===== config.mk =====
export PLATFORM = ihp-sg13g2
export DESIGN_NAME = iterst_bit_serializer_flat
export DESIGN_NICKNAME = d
export VERILOG_FILES = /design/src/rtl/iterst_bit_serializer_pkg.sv /design/src/rtl/iterst_bit_serializer_if.sv /design/src/rtl/iterst_word_fifo.sv /design/src/rtl/iterst_bit_serializer.sv /design/src/flat_wrapper.sv
export SDC_FILE = /design/constraint.sdc
export NUM_CORES = 1
export LEC_CHECK = 0
export BUFFER_PORTS_ARGS = -buffer_cell sg13g2_buf_2
export CAP_MARGIN = 5
export CORE_MARGIN = 17
export CORE_UTILIZATION = 51
export CTS_BUF_LIST = sg13g2_buf_4 sg13g2_buf_8 sg13g2_buf_16
export DETAILED_ROUTE_END_ITERATION = 8
export GPL_ROUTABILITY_DRIVEN = 0
export PLACE_DENSITY = 0.76
export SYNTH_ARGS = -nofsm -noshare
export SYNTH_HDL_FRONTEND = slang
export SYNTH_SLANG_ARGS = --single-unit

===== constraint.sdc =====
create_clock -name clk -period 0.9 [get_ports clk]
set_input_delay 0.045 -clock clk [delete_from_list [all_inputs] [get_ports clk]]
set_output_delay 0.045 -clock clk [all_outputs]
set_load 0.1 [all_outputs]

===== src/rtl/iterst_bit_serializer_pkg.sv =====
// Shared definitions for the iterSt bit serializer: defaults, word type, shifter states
// and the occupancy-counter width helper.
package iterst_ser_pkg;

  localparam int   DEF_WIDTH    = 8;
  localparam int   DEF_DEPTH    = 2;
  localparam logic DEF_IDLE_BIT = 1'b0;

  typedef logic [DEF_WIDTH-1:0] word_t;

  typedef enum logic {
    ST_IDLE,
    ST_SHIFT
  } ser_state_t;

  function automatic int cnt_w(input int depth);
    return $clog2(depth + 1);
  endfunction

endpackage


===== src/rtl/iterst_bit_serializer_if.sv =====
// Word-in / bit-out bundle of the serializer; master is the feeder side, slave is the block.
interface iterst_bit_serializer_if
  import iterst_ser_pkg::*;
#(
  parameter int WIDTH = DEF_WIDTH,
  parameter int DEPTH = DEF_DEPTH
);
  localparam int CW = cnt_w(DEPTH);

  logic [WIDTH-1:0] in_data;
  logic             in_valid;
  logic             in_ready;
  logic             ser_bit;
  logic             ser_active;
  logic             ser_first;
  logic             ser_last;
  logic [CW-1:0]    fifo_count;

  modport master (
    output in_data, in_valid,
    input  in_ready, ser_bit, ser_active, ser_first, ser_last, fifo_count
  );

  modport slave (
    input  in_data, in_valid,
    output in_ready, ser_bit, ser_active, ser_first, ser_last, fifo_count
  );

endinterface


===== src/rtl/iterst_word_fifo.sv =====
// Synchronous word FIFO; storage is not reset, only pointers and occupancy are.
module iterst_word_fifo
  import iterst_ser_pkg::*;
#(
  parameter int WIDTH = DEF_WIDTH,
  parameter int DEPTH = DEF_DEPTH,
  parameter int CW    = cnt_w(DEPTH)
) (
  input  logic             clk,
  input  logic             rst,
  input  logic             push,
  input  logic [WIDTH-1:0] push_data,
  input  logic             pop,
  output logic [WIDTH-1:0] head,
  output logic [CW-1:0]    count,
  output logic             full,
  output logic             empty
);
  localparam int PW = (DEPTH > 1) ? $clog2(DEPTH) : 1;
  localparam logic [PW-1:0] LAST_PTR = PW'(DEPTH - 1);

  logic [WIDTH-1:0] mem [DEPTH];
  logic [PW-1:0]    wr_ptr;
  logic [PW-1:0]    rd_ptr;

  assign full  = count == CW'(DEPTH);
  assign empty = count == '0;
  assign head  = mem[rd_ptr];

  always_ff @(posedge clk) begin
    if (push) mem[wr_ptr] <= push_data;
  end

  always_ff @(posedge clk) begin
    if (rst) begin
      wr_ptr <= '0;
      rd_ptr <= '0;
      count  <= '0;
    end else begin
      if (push) wr_ptr <= (wr_ptr == LAST_PTR) ? '0 : wr_ptr + 1'b1;
      if (pop)  rd_ptr <= (rd_ptr == LAST_PTR) ? '0 : rd_ptr + 1'b1;
      // Simultaneous push and pop leaves occupancy unchanged.
      case ({push, pop})
        2'b10:   count <= count + 1'b1;
        2'b01:   count <= count - 1'b1;
        default: count <= count;
      endcase
    end
  end

endmodule


===== src/rtl/iterst_bit_serializer.sv =====
// Buffers WIDTH-bit words and streams them LSB-first, one bit per clock, into the
// handshake-free iterSt stage; back-to-back words leave no gap.
module iterst_bit_serializer
  import iterst_ser_pkg::*;
#(
  parameter int   WIDTH    = DEF_WIDTH,
  parameter int   DEPTH    = DEF_DEPTH,
  parameter logic IDLE_BIT = DEF_IDLE_BIT
) (
  input logic                      clk,
  input logic                      rst,
  iterst_bit_serializer_if.slave   bus
);
  localparam int CW = cnt_w(DEPTH);
  localparam int IW = $clog2(WIDTH);
  localparam logic [IW-1:0] LAST_IDX = IW'(WIDTH - 1);

  logic             push;
  logic             pop;
  logic             full;
  logic             empty;
  logic [WIDTH-1:0] head;
  logic [CW-1:0]    count;

  ser_state_t       state;
  ser_state_t       state_nxt;
  logic [IW-1:0]    idx;
  logic [WIDTH-1:0] shreg;
  logic             busy;
  logic             at_last;
  logic             load;

  assign busy    = state == ST_SHIFT;
  assign at_last = idx == LAST_IDX;
  // Reloading on the last bit is what makes consecutive words seamless.
  assign load    = !empty && (!busy || at_last);
  assign pop     = load;

  assign bus.in_ready   = !rst && !full;
  assign push           = bus.in_valid && bus.in_ready;
  assign bus.fifo_count = count;

  iterst_word_fifo #(
    .WIDTH (WIDTH),
    .DEPTH (DEPTH),
    .CW    (CW)
  ) u_fifo (
    .clk       (clk),
    .rst       (rst),
    .push      (push),
    .push_data (bus.in_data),
    .pop       (pop),
    .head      (head),
    .count     (count),
    .full      (full),
    .empty     (empty)
  );

  always_ff @(posedge clk) begin
    if (rst) state <= ST_IDLE;
    else     state <= state_nxt;
  end

  always_comb begin
    state_nxt = state;
    case (state)
      ST_IDLE:  if (load) state_nxt = ST_SHIFT;
      ST_SHIFT: if (!load && at_last) state_nxt = ST_IDLE;
      default:  state_nxt = ST_IDLE;
    endcase
  end

  always_ff @(posedge clk) begin
    if (rst)                 idx <= '0;
    else if (load)           idx <= '0;
    else if (busy)           idx <= at_last ? '0 : idx + 1'b1;
  end

  always_ff @(posedge clk) begin
    if (load) shreg <= head;
  end

  always_comb begin
    bus.ser_bit    = IDLE_BIT;
    bus.ser_active = busy;
    bus.ser_first  = busy && (idx == '0);
    bus.ser_last   = busy && at_last;
    if (busy) bus.ser_bit = shreg[idx];
  end

endmodule


===== src/flat_wrapper.sv =====
// flat-port wrapper written by rule: the top's interface ports become plain ports
module iterst_bit_serializer_flat import iterst_ser_pkg::*;
#(
  parameter int   WIDTH    = DEF_WIDTH,
  parameter int   DEPTH    = DEF_DEPTH,
  parameter logic IDLE_BIT = DEF_IDLE_BIT
)
  (clk, rst, bus_in_data, bus_in_valid, bus_in_ready, bus_ser_bit, bus_ser_active, bus_ser_first, bus_ser_last, bus_fifo_count);
  iterst_bit_serializer_if #(.WIDTH(WIDTH), .DEPTH(DEPTH)) bus_i ();
  input logic clk;
  input logic rst;
  input wire logic [$bits(bus_i.in_data)-1:0] bus_in_data;
  input wire logic [$bits(bus_i.in_valid)-1:0] bus_in_valid;
  output wire logic [$bits(bus_i.in_ready)-1:0] bus_in_ready;
  output wire logic [$bits(bus_i.ser_bit)-1:0] bus_ser_bit;
  output wire logic [$bits(bus_i.ser_active)-1:0] bus_ser_active;
  output wire logic [$bits(bus_i.ser_first)-1:0] bus_ser_first;
  output wire logic [$bits(bus_i.ser_last)-1:0] bus_ser_last;
  output wire logic [$bits(bus_i.fifo_count)-1:0] bus_fifo_count;
  assign bus_i.in_data = bus_in_data;
  assign bus_i.in_valid = bus_in_valid;
  assign bus_in_ready = bus_i.in_ready;
  assign bus_ser_bit = bus_i.ser_bit;
  assign bus_ser_active = bus_i.ser_active;
  assign bus_ser_first = bus_i.ser_first;
  assign bus_ser_last = bus_i.ser_last;
  assign bus_fifo_count = bus_i.fifo_count;
  iterst_bit_serializer #(.WIDTH(WIDTH), .DEPTH(DEPTH), .IDLE_BIT(IDLE_BIT)) u_core (.clk(clk), .rst(rst), .bus(bus_i));
endmodule

**Word-level counts from Yosys, hierarchy flattened**

Memories as Yosys holds them, arrays and structs flattened. A register that Yosys moved wholly into a read port is not among the register bits.
Index checks and enable logic that the tools add are counted.

- Latch bits: 0
- Word-level logic and storage cells: 45
- Bits in read-only memories: 0
- Input port bits: 11
- Output and inout bits: 7
- Bits in writable memories: 16
- Memories kept: 1
- Flip-flop bits (word level): 8

- Bitwise operators: 1
- Multiplexer cells: 12
- Equality and inequality tests: 4
- Shift operators: 0
- Multipliers: 0
- Order comparisons: 1
- Reductions and logical operators: 16
- Add/sub/neg operators: 5
- Divide/modulo/power cells: 0

Memory list:

| memory | words | bits a word | rd ports | clocked after Yosys merged registers in | write ports | RTL line | text |
|---|---|---|---|---|---|---|---|
| u_core.u_fifo.mem | 2 | 8 | 1 | 1 | 1 | iterst_word_fifo.sv:22 | `logic [WIDTH-1:0] mem [DEPTH];` |

Operators by type and width:

| cell | number |
|---|---|
| 1-bit 2-to-1 mux | 8 |
| 1-bit logical AND | 6 |
| 1-bit zero test | 5 |
| 2-bit == test, second input constant | 2 |
| 3-bit by 4-bit less-than comparator with 1-bit output, second input constant | 1 |
| 2-bit case mux with 2 select lines | 1 |
| 3-bit by 1-bit adder with 3-bit output, second input constant | 1 |
| 1-bit binary-select mux with 3-bit select | 1 |
| 3-bit == test, second input constant | 1 |
| 3-bit zero test | 1 |
| 3-bit 2-to-1 mux | 1 |
| 1-bit adder, second input constant | 2 |
| 2-bit by 1-bit adder with 2-bit output, second input constant | 1 |
| 2-bit by 1-bit == test with 1-bit output, second input constant | 1 |
| 2-bit zero test | 1 |
| 1-bit case mux with 2 select lines | 1 |
| 2-bit nonzero test | 1 |
| 2-bit OR reduction | 1 |
| 2-bit by 1-bit subtractor with 2-bit output, second input constant | 1 |
| 1-bit logical OR | 1 |
| 1-bit inverter | 1 |

**Depth between registers and ports, before layout**

Gate-level depths: netlist of the first run.

- Word-level depth: 7
- Gate-level depth with buffers: 6
- Depth with buffers taken out: 4

**Hierarchy**

Synthesis of the first run repeated with hierarchy kept, for this count alone.

- Cell total of the unflattened synthesis: 120
- Area, all modules: 2824.9 µm²

Modules (own cells, without submodules):

| module | area each (µm²) | seq. area each (µm²) | times used | cells each |
|---|---|---|---|---|
| iterst_word_fifo | 1700.1 | 1028.8 | 1 | 67 |
| iterst_bit_serializer | 1124.9 | 587.9 | 1 | 53 |

**Worst setup path before layout of the first run**

No wires, ideal clock.

- Path type: register -> output
- Start point: register u_core.state, in the netlist u_core.bus.ser_active
- End point: output bus_ser_first
- Data required time: 0.855 ns
- Path slack: -1.057 ns
- Cell stages (with the launch flop): 3
- Data arrival time: 1.912 ns
- Cell sequence: dfrbpq_1 > inv_1 > nor4_1

- Longest elaborated chain between the ends: 1

RTL lines:

| item | RTL line | text |
|---|---|---|
| from (decl) | iterst_bit_serializer.sv:25 | `ser_state_t state;` |
| from (signal assigned) | iterst_bit_serializer.sv:61 | `else state <= state_nxt;` |
| 1-bit logical AND | iterst_bit_serializer.sv:86 | `bus.ser_first = busy && (idx == '0);` |
| to (decl) | flat_wrapper.sv:17 | `output wire logic [$bits(bus_i.ser_first)-1:0] bus_ser_first;` |

No other way between the ends.

**Worst setup path in the final report of the first run**

- Start point: register u_core.idx[1]
- End point: output bus_ser_bit

- Longest elaborated chain between the ends: 3

RTL lines:

| item | RTL line | text |
|---|---|---|
| from (decl) | iterst_bit_serializer.sv:27 | `logic [IW-1:0] idx;` |
| from (signal assigned) | iterst_bit_serializer.sv:76 | `else if (busy) idx <= at_last ? '0 : idx + 1'b1;` |
| 1-bit binary-select mux with 3-bit select | iterst_bit_serializer.sv:88 | `if (busy) bus.ser_bit = shreg[idx];` |
| 1-bit 2-to-1 mux (not written as such) | iterst_bit_serializer.sv:88 |  |
| 1-bit 2-to-1 mux | iterst_bit_serializer.sv:88 |  |
| to (decl) | flat_wrapper.sv:15 | `output wire logic [$bits(bus_i.ser_bit)-1:0] bus_ser_bit;` |

No other way between the ends. The select of a mux whose other input is x is not followed.

==> flow_metrics.env, run 1 <==
export IMPL_status="finished, violations left"
export IMPL_violations="negative setup slack"
export IMPL_drt_iter0_drc=69
export IMPL_ys_top_cells_by_count="dfrbpq_1 (32), a21oi_1 (21), mux2_1 (17), nor2_1 (12), nor2b_1 (8)"
export IMPL_vias=1150
export IMPL_antenna_cells=0
export IMPL_period_share_pct=114
export IMPL_ioPinCount=18
export IMPL_worst_slack_ps=-123
export IMPL_synth_area_leader_cell="dfrbpq_1"
export IMPL_peakVddDrop_v=0.0103
export IMPL_p_per_area_nw_per_um2=1080
export IMPL_reg2regPathDepth=7
export IMPL_min_from="bus_in_data[4]"
export IMPL_grt_pass1_wl_um=6600
export IMPL_clock_skew_ps=6.88
export IMPL_antenna_left=0
export IMPL_start_util_pct=52.7
export IMPL_syn_area_per_cell_um2=20.6
export IMPL_route_detailed_drc=0
export IMPL_syn_area_um2=2780
export IMPL_layout_nets=222
export IMPL_cts_buffer_depth=2
export IMPL_synth_seq_cells=32
export IMPL_r2r_start="u_core.idx[1]"
export IMPL_io_buffers=17
export IMPL_fin_tns_setup_ps=-681
export IMPL_rsz0062_at_grt="true"
export IMPL_ys_types=24
export IMPL_yosysSeqAreaShare_pct=56.4
export IMPL_clk_latency_ps=220
export IMPL_core_um2=5270
export IMPL_clock_fmax_mhz=977
export IMPL_yosysMostFrequentCell="dfrbpq_1"
export IMPL_drv_cap=0
export IMPL_areaGrowthSynthToFinish_pct=32.5
export IMPL_grt_overflow_total=0
export IMPL_syn_inst=135
export IMPL_worst_path_max_fanout=4
export IMPL_synthFlopType="dfrbpq_1"
export IMPL_arrival_ps=980
export IMPL_reg2reg_slack_ps=-100
export IMPL_startpoint_type="register"
export IMPL_finalPower_mw=3.98
export IMPL_end_kind="output pin"
export IMPL_slew_headroom_pct=91.5
export IMPL_postLayoutCoreUtil_pct=69.9
export IMPL_wl_um=4390
export IMPL_via_per_inst=5.32
export IMPL_final_hold_viol_count=0
export IMPL_die_y_um=108
export IMPL_wl_per_cell_um=20.3
export IMPL_htreeDepth=3
export IMPL_yosys_area_top_type_share_pct=56.4
export IMPL_grt_total_usage_pct=5.48
export IMPL_n_fill_cell=226
export IMPL_startpoint="u_core.idx[1]"
export IMPL_hold_depth=2
export IMPL_r2r_end="u_core.shreg[3]"
export IMPL_ctsRootBufferMaster="buf_4"
export IMPL_synth_area_leaders="dfrbpq_1 (56%), mux2_1 (11%), a21oi_1 (6.8%)"
export IMPL_clk_pin_slew_worst_paths_ps=40
export IMPL_crit_required_ps=850
export IMPL_first_global_vias=1095
export IMPL_fin_crit_ps=1020
export IMPL_cts_sinks=32
export IMPL_ys_warnings_count=1
export IMPL_grt_max_degree=9
export IMPL_detailed_place_hpwl_um=3070
export IMPL_cts_buffers_inserted=9
export IMPL_fp_dieW_um=108
export IMPL_worstHoldPathType="in -> reg"
export IMPL_whs_endpoint="u_core.u_fifo.mem[0][4]"
export IMPL_setup_violations_final=14
export IMPL_antenna_found_initial=0
export IMPL_worst_slew_pin_slew_ps=214
export IMPL_fanout_violations=0
export IMPL_path_class="reg -> out"
export IMPL_leakage_nw=129
export IMPL_well_tap_count=0
export IMPL_drive_above_1_share_pct=30.6
export IMPL_dieArea_um2=11600
export IMPL_firstDrtPassIters=4
export IMPL_rows=19
export IMPL_cts_tree="done"
export IMPL_slew_viol_final=0
per-stage QoR:
step / instances / cell area, um2 / setup WS (ps) / hold slack (ps)
global route: 216 / 3690 / -189 / 6.28
CTS: 210 / 3470 / -133 / 16.5
floorplan: 166 / 3030 / -586 / 165
global placement: 190 / 3210 / 11.0 / 241
detailed placement: 190 / 3210 / -10.3 / 245
finish: 216 / 3690 / -123 / 27.6
how the worst max path moves through the flow:
stage / to / slack, ps / cells after the start
detailed placement: bus_ser_bit / -10 / 5
floorplan: u_core.u_fifo.mem[0][0] / -590 / 5
global placement: u_core.u_fifo.mem[0][6] / 10 / 5
CTS: bus_ser_bit / -130 / 5
finish: bus_ser_bit / -120 / 5
global route: bus_ser_bit / -190 / 5
where the power goes:
group          switching [mW]  internal [mW]
Combinational           0.351          0.395
Sequential              0.143           2.37
Clock                   0.329          0.388
Total                   0.822           3.15
logic make-up (layout without fill, tap and decap cells):
| kind of cell | count (synthesis) | after routing | share of synthesized area [%] |
|---|---|---|---|
| XOR/XNOR | 5 | 5 | 2.61 |
| AO/OA/AOI/OAI | 24 | 24 | 8.02 |
| multiplexers | 19 | 19 | 13.8 |
| other | 1 | 32 | 0.261 |
| AND/OR/NAND/NOR | 40 | 40 | 12.3 |
| buffers and inverters | 14 | 64 | 6.59 |
| flip-flops | 32 | 32 | 56.4 |
routing by layer:
layer | GRT usage, % | routed length (um) | share of wire [%]
Metal5 | 0 | 3 | 0.068
Metal4 | 0 | 80 | 1.8
Metal3 | 7.44 | 1680 | 38
Metal2 | 15.5 | 2620 | 60
cell usage in the layout (no fill, tap or decap):
cell	Yosys	routed
nand2b_2	1	1
o21ai_1	2	2
a21oi_1	21	15
nor2b_1	8	8
inv_1	5	12
nor2b_2	1	1
xor2_1	1	1
nand2b_1	1	1
nor3_2	0	3
xnor2_1	4	4
mux2_1	17	17
nand2_2	0	3
dfrbpq_2	0	4
buf_2	1	16
nor2_2	0	9
buf_8	5	10
buf_16	0	1
mux4_1	2	2
buf_4	1	10
nor4_2	0	1
dfrbpq_1	32	28
nand2_1	7	4
buf_1	2	15
a21oi_2	1	7
and3_1	1	1
nor2_1	12	3
nand3_1	5	5
tiehi	1	32
timing repair:
item                                    CTS  global route
gates resized for setup                  12            27
pin swaps                                 6             4
endpoints found under the setup margin   20            34
setup buffers                             4             7
hold buffers                              0             0
critical path, stage by stage (launching register included):
cell	delay [ps]
dfrbpq_2	200
buf_8	80
mux4_1	200
nand2_2	60
a21oi_2	110
buf_16	120
layout make-up:
type	instances	area, um2	share of cell area [%]
Tie cell	32	232	6.30
Clock inverter	7	38.1	1.03
Sequential cell	32	1570	42.7
Inverter	5	27.2	0.739
Multi-Input combinational cell	88	1130	30.7
Timing Repair Buffer	43	550	14.9
Clock buffer	9	131	3.55
state kept, by name (all words and copies together) (netlist names):
signal,count
u_core.u_fifo.mem,16
u_core.shreg,8
u_core.idx,3
u_core.u_fifo.count,2
u_core.bus.ser_active,1
u_core.u_fifo.rd_ptr,1
u_core.u_fifo.wr_ptr,1
(Power assumes the default switching activity.)
==> run 2, diff against run 1 <==
==> constraint.sdc (replaced) <==
create_clock -name clk -period 0.9 [get_ports clk]
set_input_delay 0.045 -clock clk [delete_from_list [all_inputs] [get_ports clk]]
set_output_delay 0.045 -clock clk [all_outputs]
set_load 0.02 [all_outputs]
==> flow_metrics.env, run 2 (synthesized netlist as in run 1, its figures left out) <==
export IMPL_finish_instance_area_um2=3500
export IMPL_grt_overflow_total=0
export IMPL_layout_nets=223
export IMPL_core_um2=5270
export IMPL_start_util_pct=52.7
export IMPL_min_from="bus_in_data[1]"
export IMPL_antenna_left=0
export IMPL_io_buffers=17
export IMPL_fanout_violations=0
export IMPL_clk_pin_slew_worst_paths_ps=40
export IMPL_worst_slew_pin_slew_ps=178
export IMPL_place_area_um2=3160
export IMPL_ctsRootBufferMaster="buf_4"
export IMPL_whs_endpoint="u_core.u_fifo.mem[0][1]"
export IMPL_route_metal3_wl_um=1700
export IMPL_peakVddDrop_v=0.00976
export IMPL_drt_iter0_drc=53
export IMPL_crit_family="flip-flops"
export IMPL_worst_path_max_fanout=4
export IMPL_drive_above_1_share_pct=24.4
export IMPL_reg2regPathDepth=6
export IMPL_dieArea_um2=11600
export IMPL_antenna_found_initial=0
export IMPL_route_detailed_drc=0
export IMPL_r2r_start="u_core.idx[1]"
export IMPL_status="finished, violations left"
export IMPL_wl_metal4_um=141
export IMPL_clkPwrFrac_pct=19.5
export IMPL_clk_latency_ps=210
export IMPL_die_y_um=108
export IMPL_worst_slack_ps=-70.7
export IMPL_slowest_delay_ps=190
export IMPL_violations="negative setup slack"
export IMPL_comb_power_share_pct=14.8
export IMPL_seq_power_share_pct=65.7
export IMPL_grt_max_degree=9
export IMPL_critical_path_buf_inv_count=2
export IMPL_crit_chain="buf_8, mux4_1, nand2_1, a21oi_1, buf_2"
export IMPL_firstDrtPassIters=4
export IMPL_fin_crit_ps=971
export IMPL_antenna_cells=0
export IMPL_finalNonFillerCells=217
export IMPL_rsz0062_at_grt="true"
export IMPL_arrival_ps=930
export IMPL_largest_reg_flops=16
export IMPL_layout_common_cells="tiehi (32), dfrbpq_1 (28), buf_2 (25)"
export IMPL_first_global_vias=1133
export IMPL_well_tap_count=0
export IMPL_top_register="u_core.u_fifo.mem"
export IMPL_n_fill_cell=248
export IMPL_areaGrowthSynthToFinish_pct=25.8
export IMPL_hold_ws_ps=28.2
export IMPL_p_switching_uw=738
export IMPL_grt_total_usage_pct=5.68
export IMPL_worstHoldPathType="in -> reg"
export IMPL_metal2Wirelength_um=2660
export IMPL_end_kind="output pin"
export IMPL_final_common_cell="tiehi"
export IMPL_fin_tns_setup_ps=-91.1
export IMPL_worst_path_max_delay_cell="dfrbpq_2"
export IMPL_dpl_cell_count=190
export IMPL_via_per_inst=5.12
export IMPL_p_int_mw=3.07
export IMPL_wl_um=4510
export IMPL_r2r_end="u_core.idx[2]"
export IMPL_crit_required_ps=850
export IMPL_cts_buffers_inserted=9
export IMPL_top_regs="u_core.u_fifo.mem x16, u_core.shreg x8, u_core.idx x3"
export IMPL_setup_violations_final=3
export IMPL_cts_sinks=32
export IMPL_final_hold_viol_count=0
export IMPL_wl_per_cell_um=20.8
export IMPL_cts_tree="done"
export IMPL_reg2reg_slack_ps=-10
export IMPL_swShare_pct=19.4
export IMPL_slew_viol_final=0
export IMPL_p_per_area_nw_per_um2=1090
export IMPL_clock_skew_ps=2.00
export IMPL_rows=19
export IMPL_drv_cap=0
export IMPL_htreeDepth=3
export IMPL_vias=1111
export IMPL_detailed_place_hpwl_um=3240
export IMPL_hold_depth=2
export IMPL_hold_buffers=0
export IMPL_ioPinCount=18
export IMPL_path_class="reg -> out"
export IMPL_grt_pass1_wl_um=6980
export IMPL_slew_headroom_pct=92.9
export IMPL_period_share_pct=108
export IMPL_leakage_nw=133
export IMPL_startpoint_type="register"
export IMPL_cts_buffer_depth=2
export IMPL_fp_dieW_um=108
export IMPL_clock_fmax_mhz=1030
## run 2: changes by cell type in the layout (fill, tap and decap cells not counted), sizes merged
cell  previous run  this run
buf             52        53
## run 2: power by group through the flow
stage | registers [mW] | clock network (mW) | logic, mW
CTS | 2.51 | 0.757 | 0.525
detailed placement | 2.52 | 0 | 0.505
finish | 2.51 | 0.745 | 0.563
floorplan | 2.47 | 0 | 0.411
global placement | 2.51 | 0 | 0.482
global route | 2.53 | 0.818 | 0.618
## run 2: worst max-delay path by stage
stage / from / end / cells past startpoint
detailed placement: u_core.idx[1] / u_core.idx[2] / 4
floorplan: u_core.u_fifo.count[0] / u_core.u_fifo.mem[0][0] / 5
global placement: u_core.u_fifo.count[0] / u_core.u_fifo.mem[0][1] / 5
CTS: u_core.idx[1] / bus_ser_bit / 5
global route: u_core.idx[1] / bus_ser_bit / 5
finish: u_core.idx[1] / bus_ser_bit / 5
## run 2: timing repair
item	in CTS	in global routing
pin swaps	5	5
setup buffers	8	3
gates resized for setup	9	11
endpoints found under the setup margin	15	29
## run 2: area by class of cell
type                            count  area (um2)  area share [%]
Timing Repair Buffer               44         437            12.5
Sequential cell                    32        1570            45.0
Inverter                            5        27.2           0.778
Multi-Input combinational cell     88        1060            30.3
Clock inverter                      7        38.1            1.09
Clock buffer                        9         131            3.73
Tie cell                           32         232            6.64
## run 2: stage by stage
step | power (mW) | worst slack, ps | util [%]
floorplan | 2.88 | -117 | -
global placement | 2.99 | 17.7 | 60.0
detailed placement | 3.03 | -19.2 | 60.0
CTS | 3.79 | -81.1 | 64.9
global route | 3.97 | -122 | 66.4
finish | 3.81 | -70.7 | 66.4
## run 2: worst register-to-register path: cells and delay by family, from the launching register on
| kind | cells | stage delay, ps |
|---|---|---|
| XOR/XNOR | 1 | 110 |
| flip-flops | 1 | 200 |
| AND/OR/NAND/NOR | 2 | 210 |
| buffers and inverters | 3 | 260 |
## run 2: per-layer routing
metal   GRT usage [%]  vias to the layer above  part of all wire [%]
Metal5              0                        -                     0
Metal3           7.95                       25                    38
Metal4          0.341                        0                   3.1
Metal1              -                      612                     -
Metal2           15.4                      474                    59
==> run 3, diff against run 2 <==
--- a/config.mk
+++ b/config.mk
@@ -7,7 +7,7 @@
 export LEC_CHECK = 0
 export BUFFER_PORTS_ARGS = -buffer_cell sg13g2_buf_2
 export CAP_MARGIN = 5
-export CORE_MARGIN = 17
+export CORE_MARGIN = 30
 export CORE_UTILIZATION = 51
 export CTS_BUF_LIST = sg13g2_buf_4 sg13g2_buf_8 sg13g2_buf_16
 export DETAILED_ROUTE_END_ITERATION = 8
==> flow_metrics.env, run 3 (synthesized netlist as in run 1, its figures left out) <==
export IMPL_status="finished, violations left"
export IMPL_violations="negative setup slack"
export IMPL_layout_common_cells="tiehi (32), dfrbpq_1 (27), buf_2 (24)"
export IMPL_grt_max_degree=9
export IMPL_slew_headroom_pct=92.6
export IMPL_grt_overflow_total=0
export IMPL_place_area_um2=3150
export IMPL_final_hold_viol_count=0
export IMPL_fanout_violations=0
export IMPL_worst_slack_ps=-65.8
export IMPL_drt_iter0_drc=68
export IMPL_end_kind="output pin"
export IMPL_reg2regPathDepth=5
export IMPL_clk_latency_ps=220
export IMPL_antenna_found_initial=0
export IMPL_drive_above_1_share_pct=30.1
export IMPL_areaGrowthSynthToFinish_pct=28.4
export IMPL_path_class="reg -> out"
export IMPL_clock_fmax_mhz=1040
export IMPL_grt_pass1_wl_um=7090
export IMPL_wl_per_cell_um=21.1
export IMPL_p_per_area_nw_per_um2=1080
export IMPL_top_register="u_core.u_fifo.mem"
export IMPL_r2r_end="u_core.u_fifo.rd_ptr"
export IMPL_route_detailed_drc=0
export IMPL_hold_buffers=0
export IMPL_final_common_cell="tiehi"
export IMPL_grt_total_usage_pct=3.68
export IMPL_vias=1096
export IMPL_dpl_cell_count=190
export IMPL_clock_skew_ps=2.73
export IMPL_period_share_pct=107
export IMPL_cts_tree="done"
export IMPL_wl_um=4550
export IMPL_cts_buffer_depth=2
export IMPL_finish_instance_area_um2=3570
export IMPL_startpoint="u_core.idx[1]"
export IMPL_ctsRootBufferMaster="buf_4"
export IMPL_slew_viol_final=0
export IMPL_io_buffers=17
export IMPL_top_regs="u_core.u_fifo.mem x16, u_core.shreg x8, u_core.idx x3"
export IMPL_cts_sinks=32
export IMPL_ioPinCount=18
export IMPL_core_um2=5270
export IMPL_htreeDepth=3
export IMPL_largest_reg_flops=16
export IMPL_finalPower_mw=3.85
export IMPL_rows=19
export IMPL_firstDrtPassIters=4
export IMPL_startpoint_type="register"
export IMPL_fin_crit_ps=966
export IMPL_clk_pin_slew_worst_paths_ps=40
export IMPL_min_from="bus_in_data[6]"
export IMPL_drv_cap=0
export IMPL_start_util_pct=52.7
export IMPL_finalNonFillerCells=216
export IMPL_fp_dieW_um=134
export IMPL_n_fill_cell=244
export IMPL_die_y_um=134
export IMPL_worst_path_max_fanout=5
export IMPL_setup_violations_final=12
export IMPL_via_per_inst=5.07
export IMPL_rsz0062_at_grt="true"
export IMPL_postLayoutCoreUtil_pct=67.7
export IMPL_first_global_vias=1145
export IMPL_peakVddDrop_v=0.00893
export IMPL_cts_buffers_inserted=9
export IMPL_leakage_nw=132
export IMPL_hold_depth=2
export IMPL_r2r_start="u_core.idx[2]"
export IMPL_arrival_ps=920
export IMPL_antenna_cells=0
export IMPL_dieArea_um2=17900
export IMPL_crit_required_ps=850
export IMPL_well_tap_count=0
export IMPL_layout_nets=222
export IMPL_worst_slew_pin_slew_ps=186
export IMPL_reg2reg_slack_ps=-10
export IMPL_antenna_left=0
export IMPL_setup_worst_path_end="bus_ser_bit"
export IMPL_detailed_place_hpwl_um=3350
export IMPL_worstHoldPathType="in -> reg"
run 3: worst min path at each step:
stage                              end  slack (ps)
3_3_place_gp   u_core.u_fifo.mem[0][5]         240
4_1_cts        u_core.u_fifo.mem[0][3]          20
5_1_grt        u_core.u_fifo.mem[1][0]           5
3_5_place_dp   u_core.u_fifo.mem[0][3]         250
6_report       u_core.u_fifo.mem[1][6]          20
2_1_floorplan   u_core.u_fifo.count[0]         170
run 3: critical path, stage by stage, from the launching register on:
cell,delay [ps]
dfrbpq_2,190
buf_8,80
mux4_1,200
nand2_2,50
a21oi_2,80
buf_8,90
run 3: cell type report:
cell class	count	area, um2	share of cell area [%]
flip-flops and latches	32	1580	44.1
multi-input cells	88	1100	30.7
repair buffers	43	470	13.2
tie cells	32	232	6.50
clock buffers	9	131	3.66
clock inverters	7	38.1	1.07
inverters	5	27.2	0.762
run 3: power by group:
| part | internal [mW] | switching [mW] |
|---|---|---|
| clock | 0.389 | 0.342 |
| sequential | 2.37 | 0.139 |
| combinational | 0.353 | 0.263 |
| total | 3.11 | 0.743 |
run 3: metrics by stage:
stage	TNS, ps	setup WS [ps]	hold slack (ps)
after floorplan	-1380	-117	165
after global placement	0	30.8	241
after detailed placement	-3.15	-3.15	246
after CTS	-101	-90.8	17.4
after global routing	-1140	-127	5.28
final	-113	-65.8	24.5
run 3: layer usage:
metal	routed length, um	up-vias	track usage (%)
Metal2	2700	469	10.1
Metal3	1750	16	5.20
Metal5	0	-	0
Metal4	100	0	0
Metal1	-	611	-
run 3: timing repair:
action	4_1_cts	5_1_grt
setup buffers	2	8
resized for setup	7	29
endpoints found under the setup margin	9	33
pin swaps	2	7
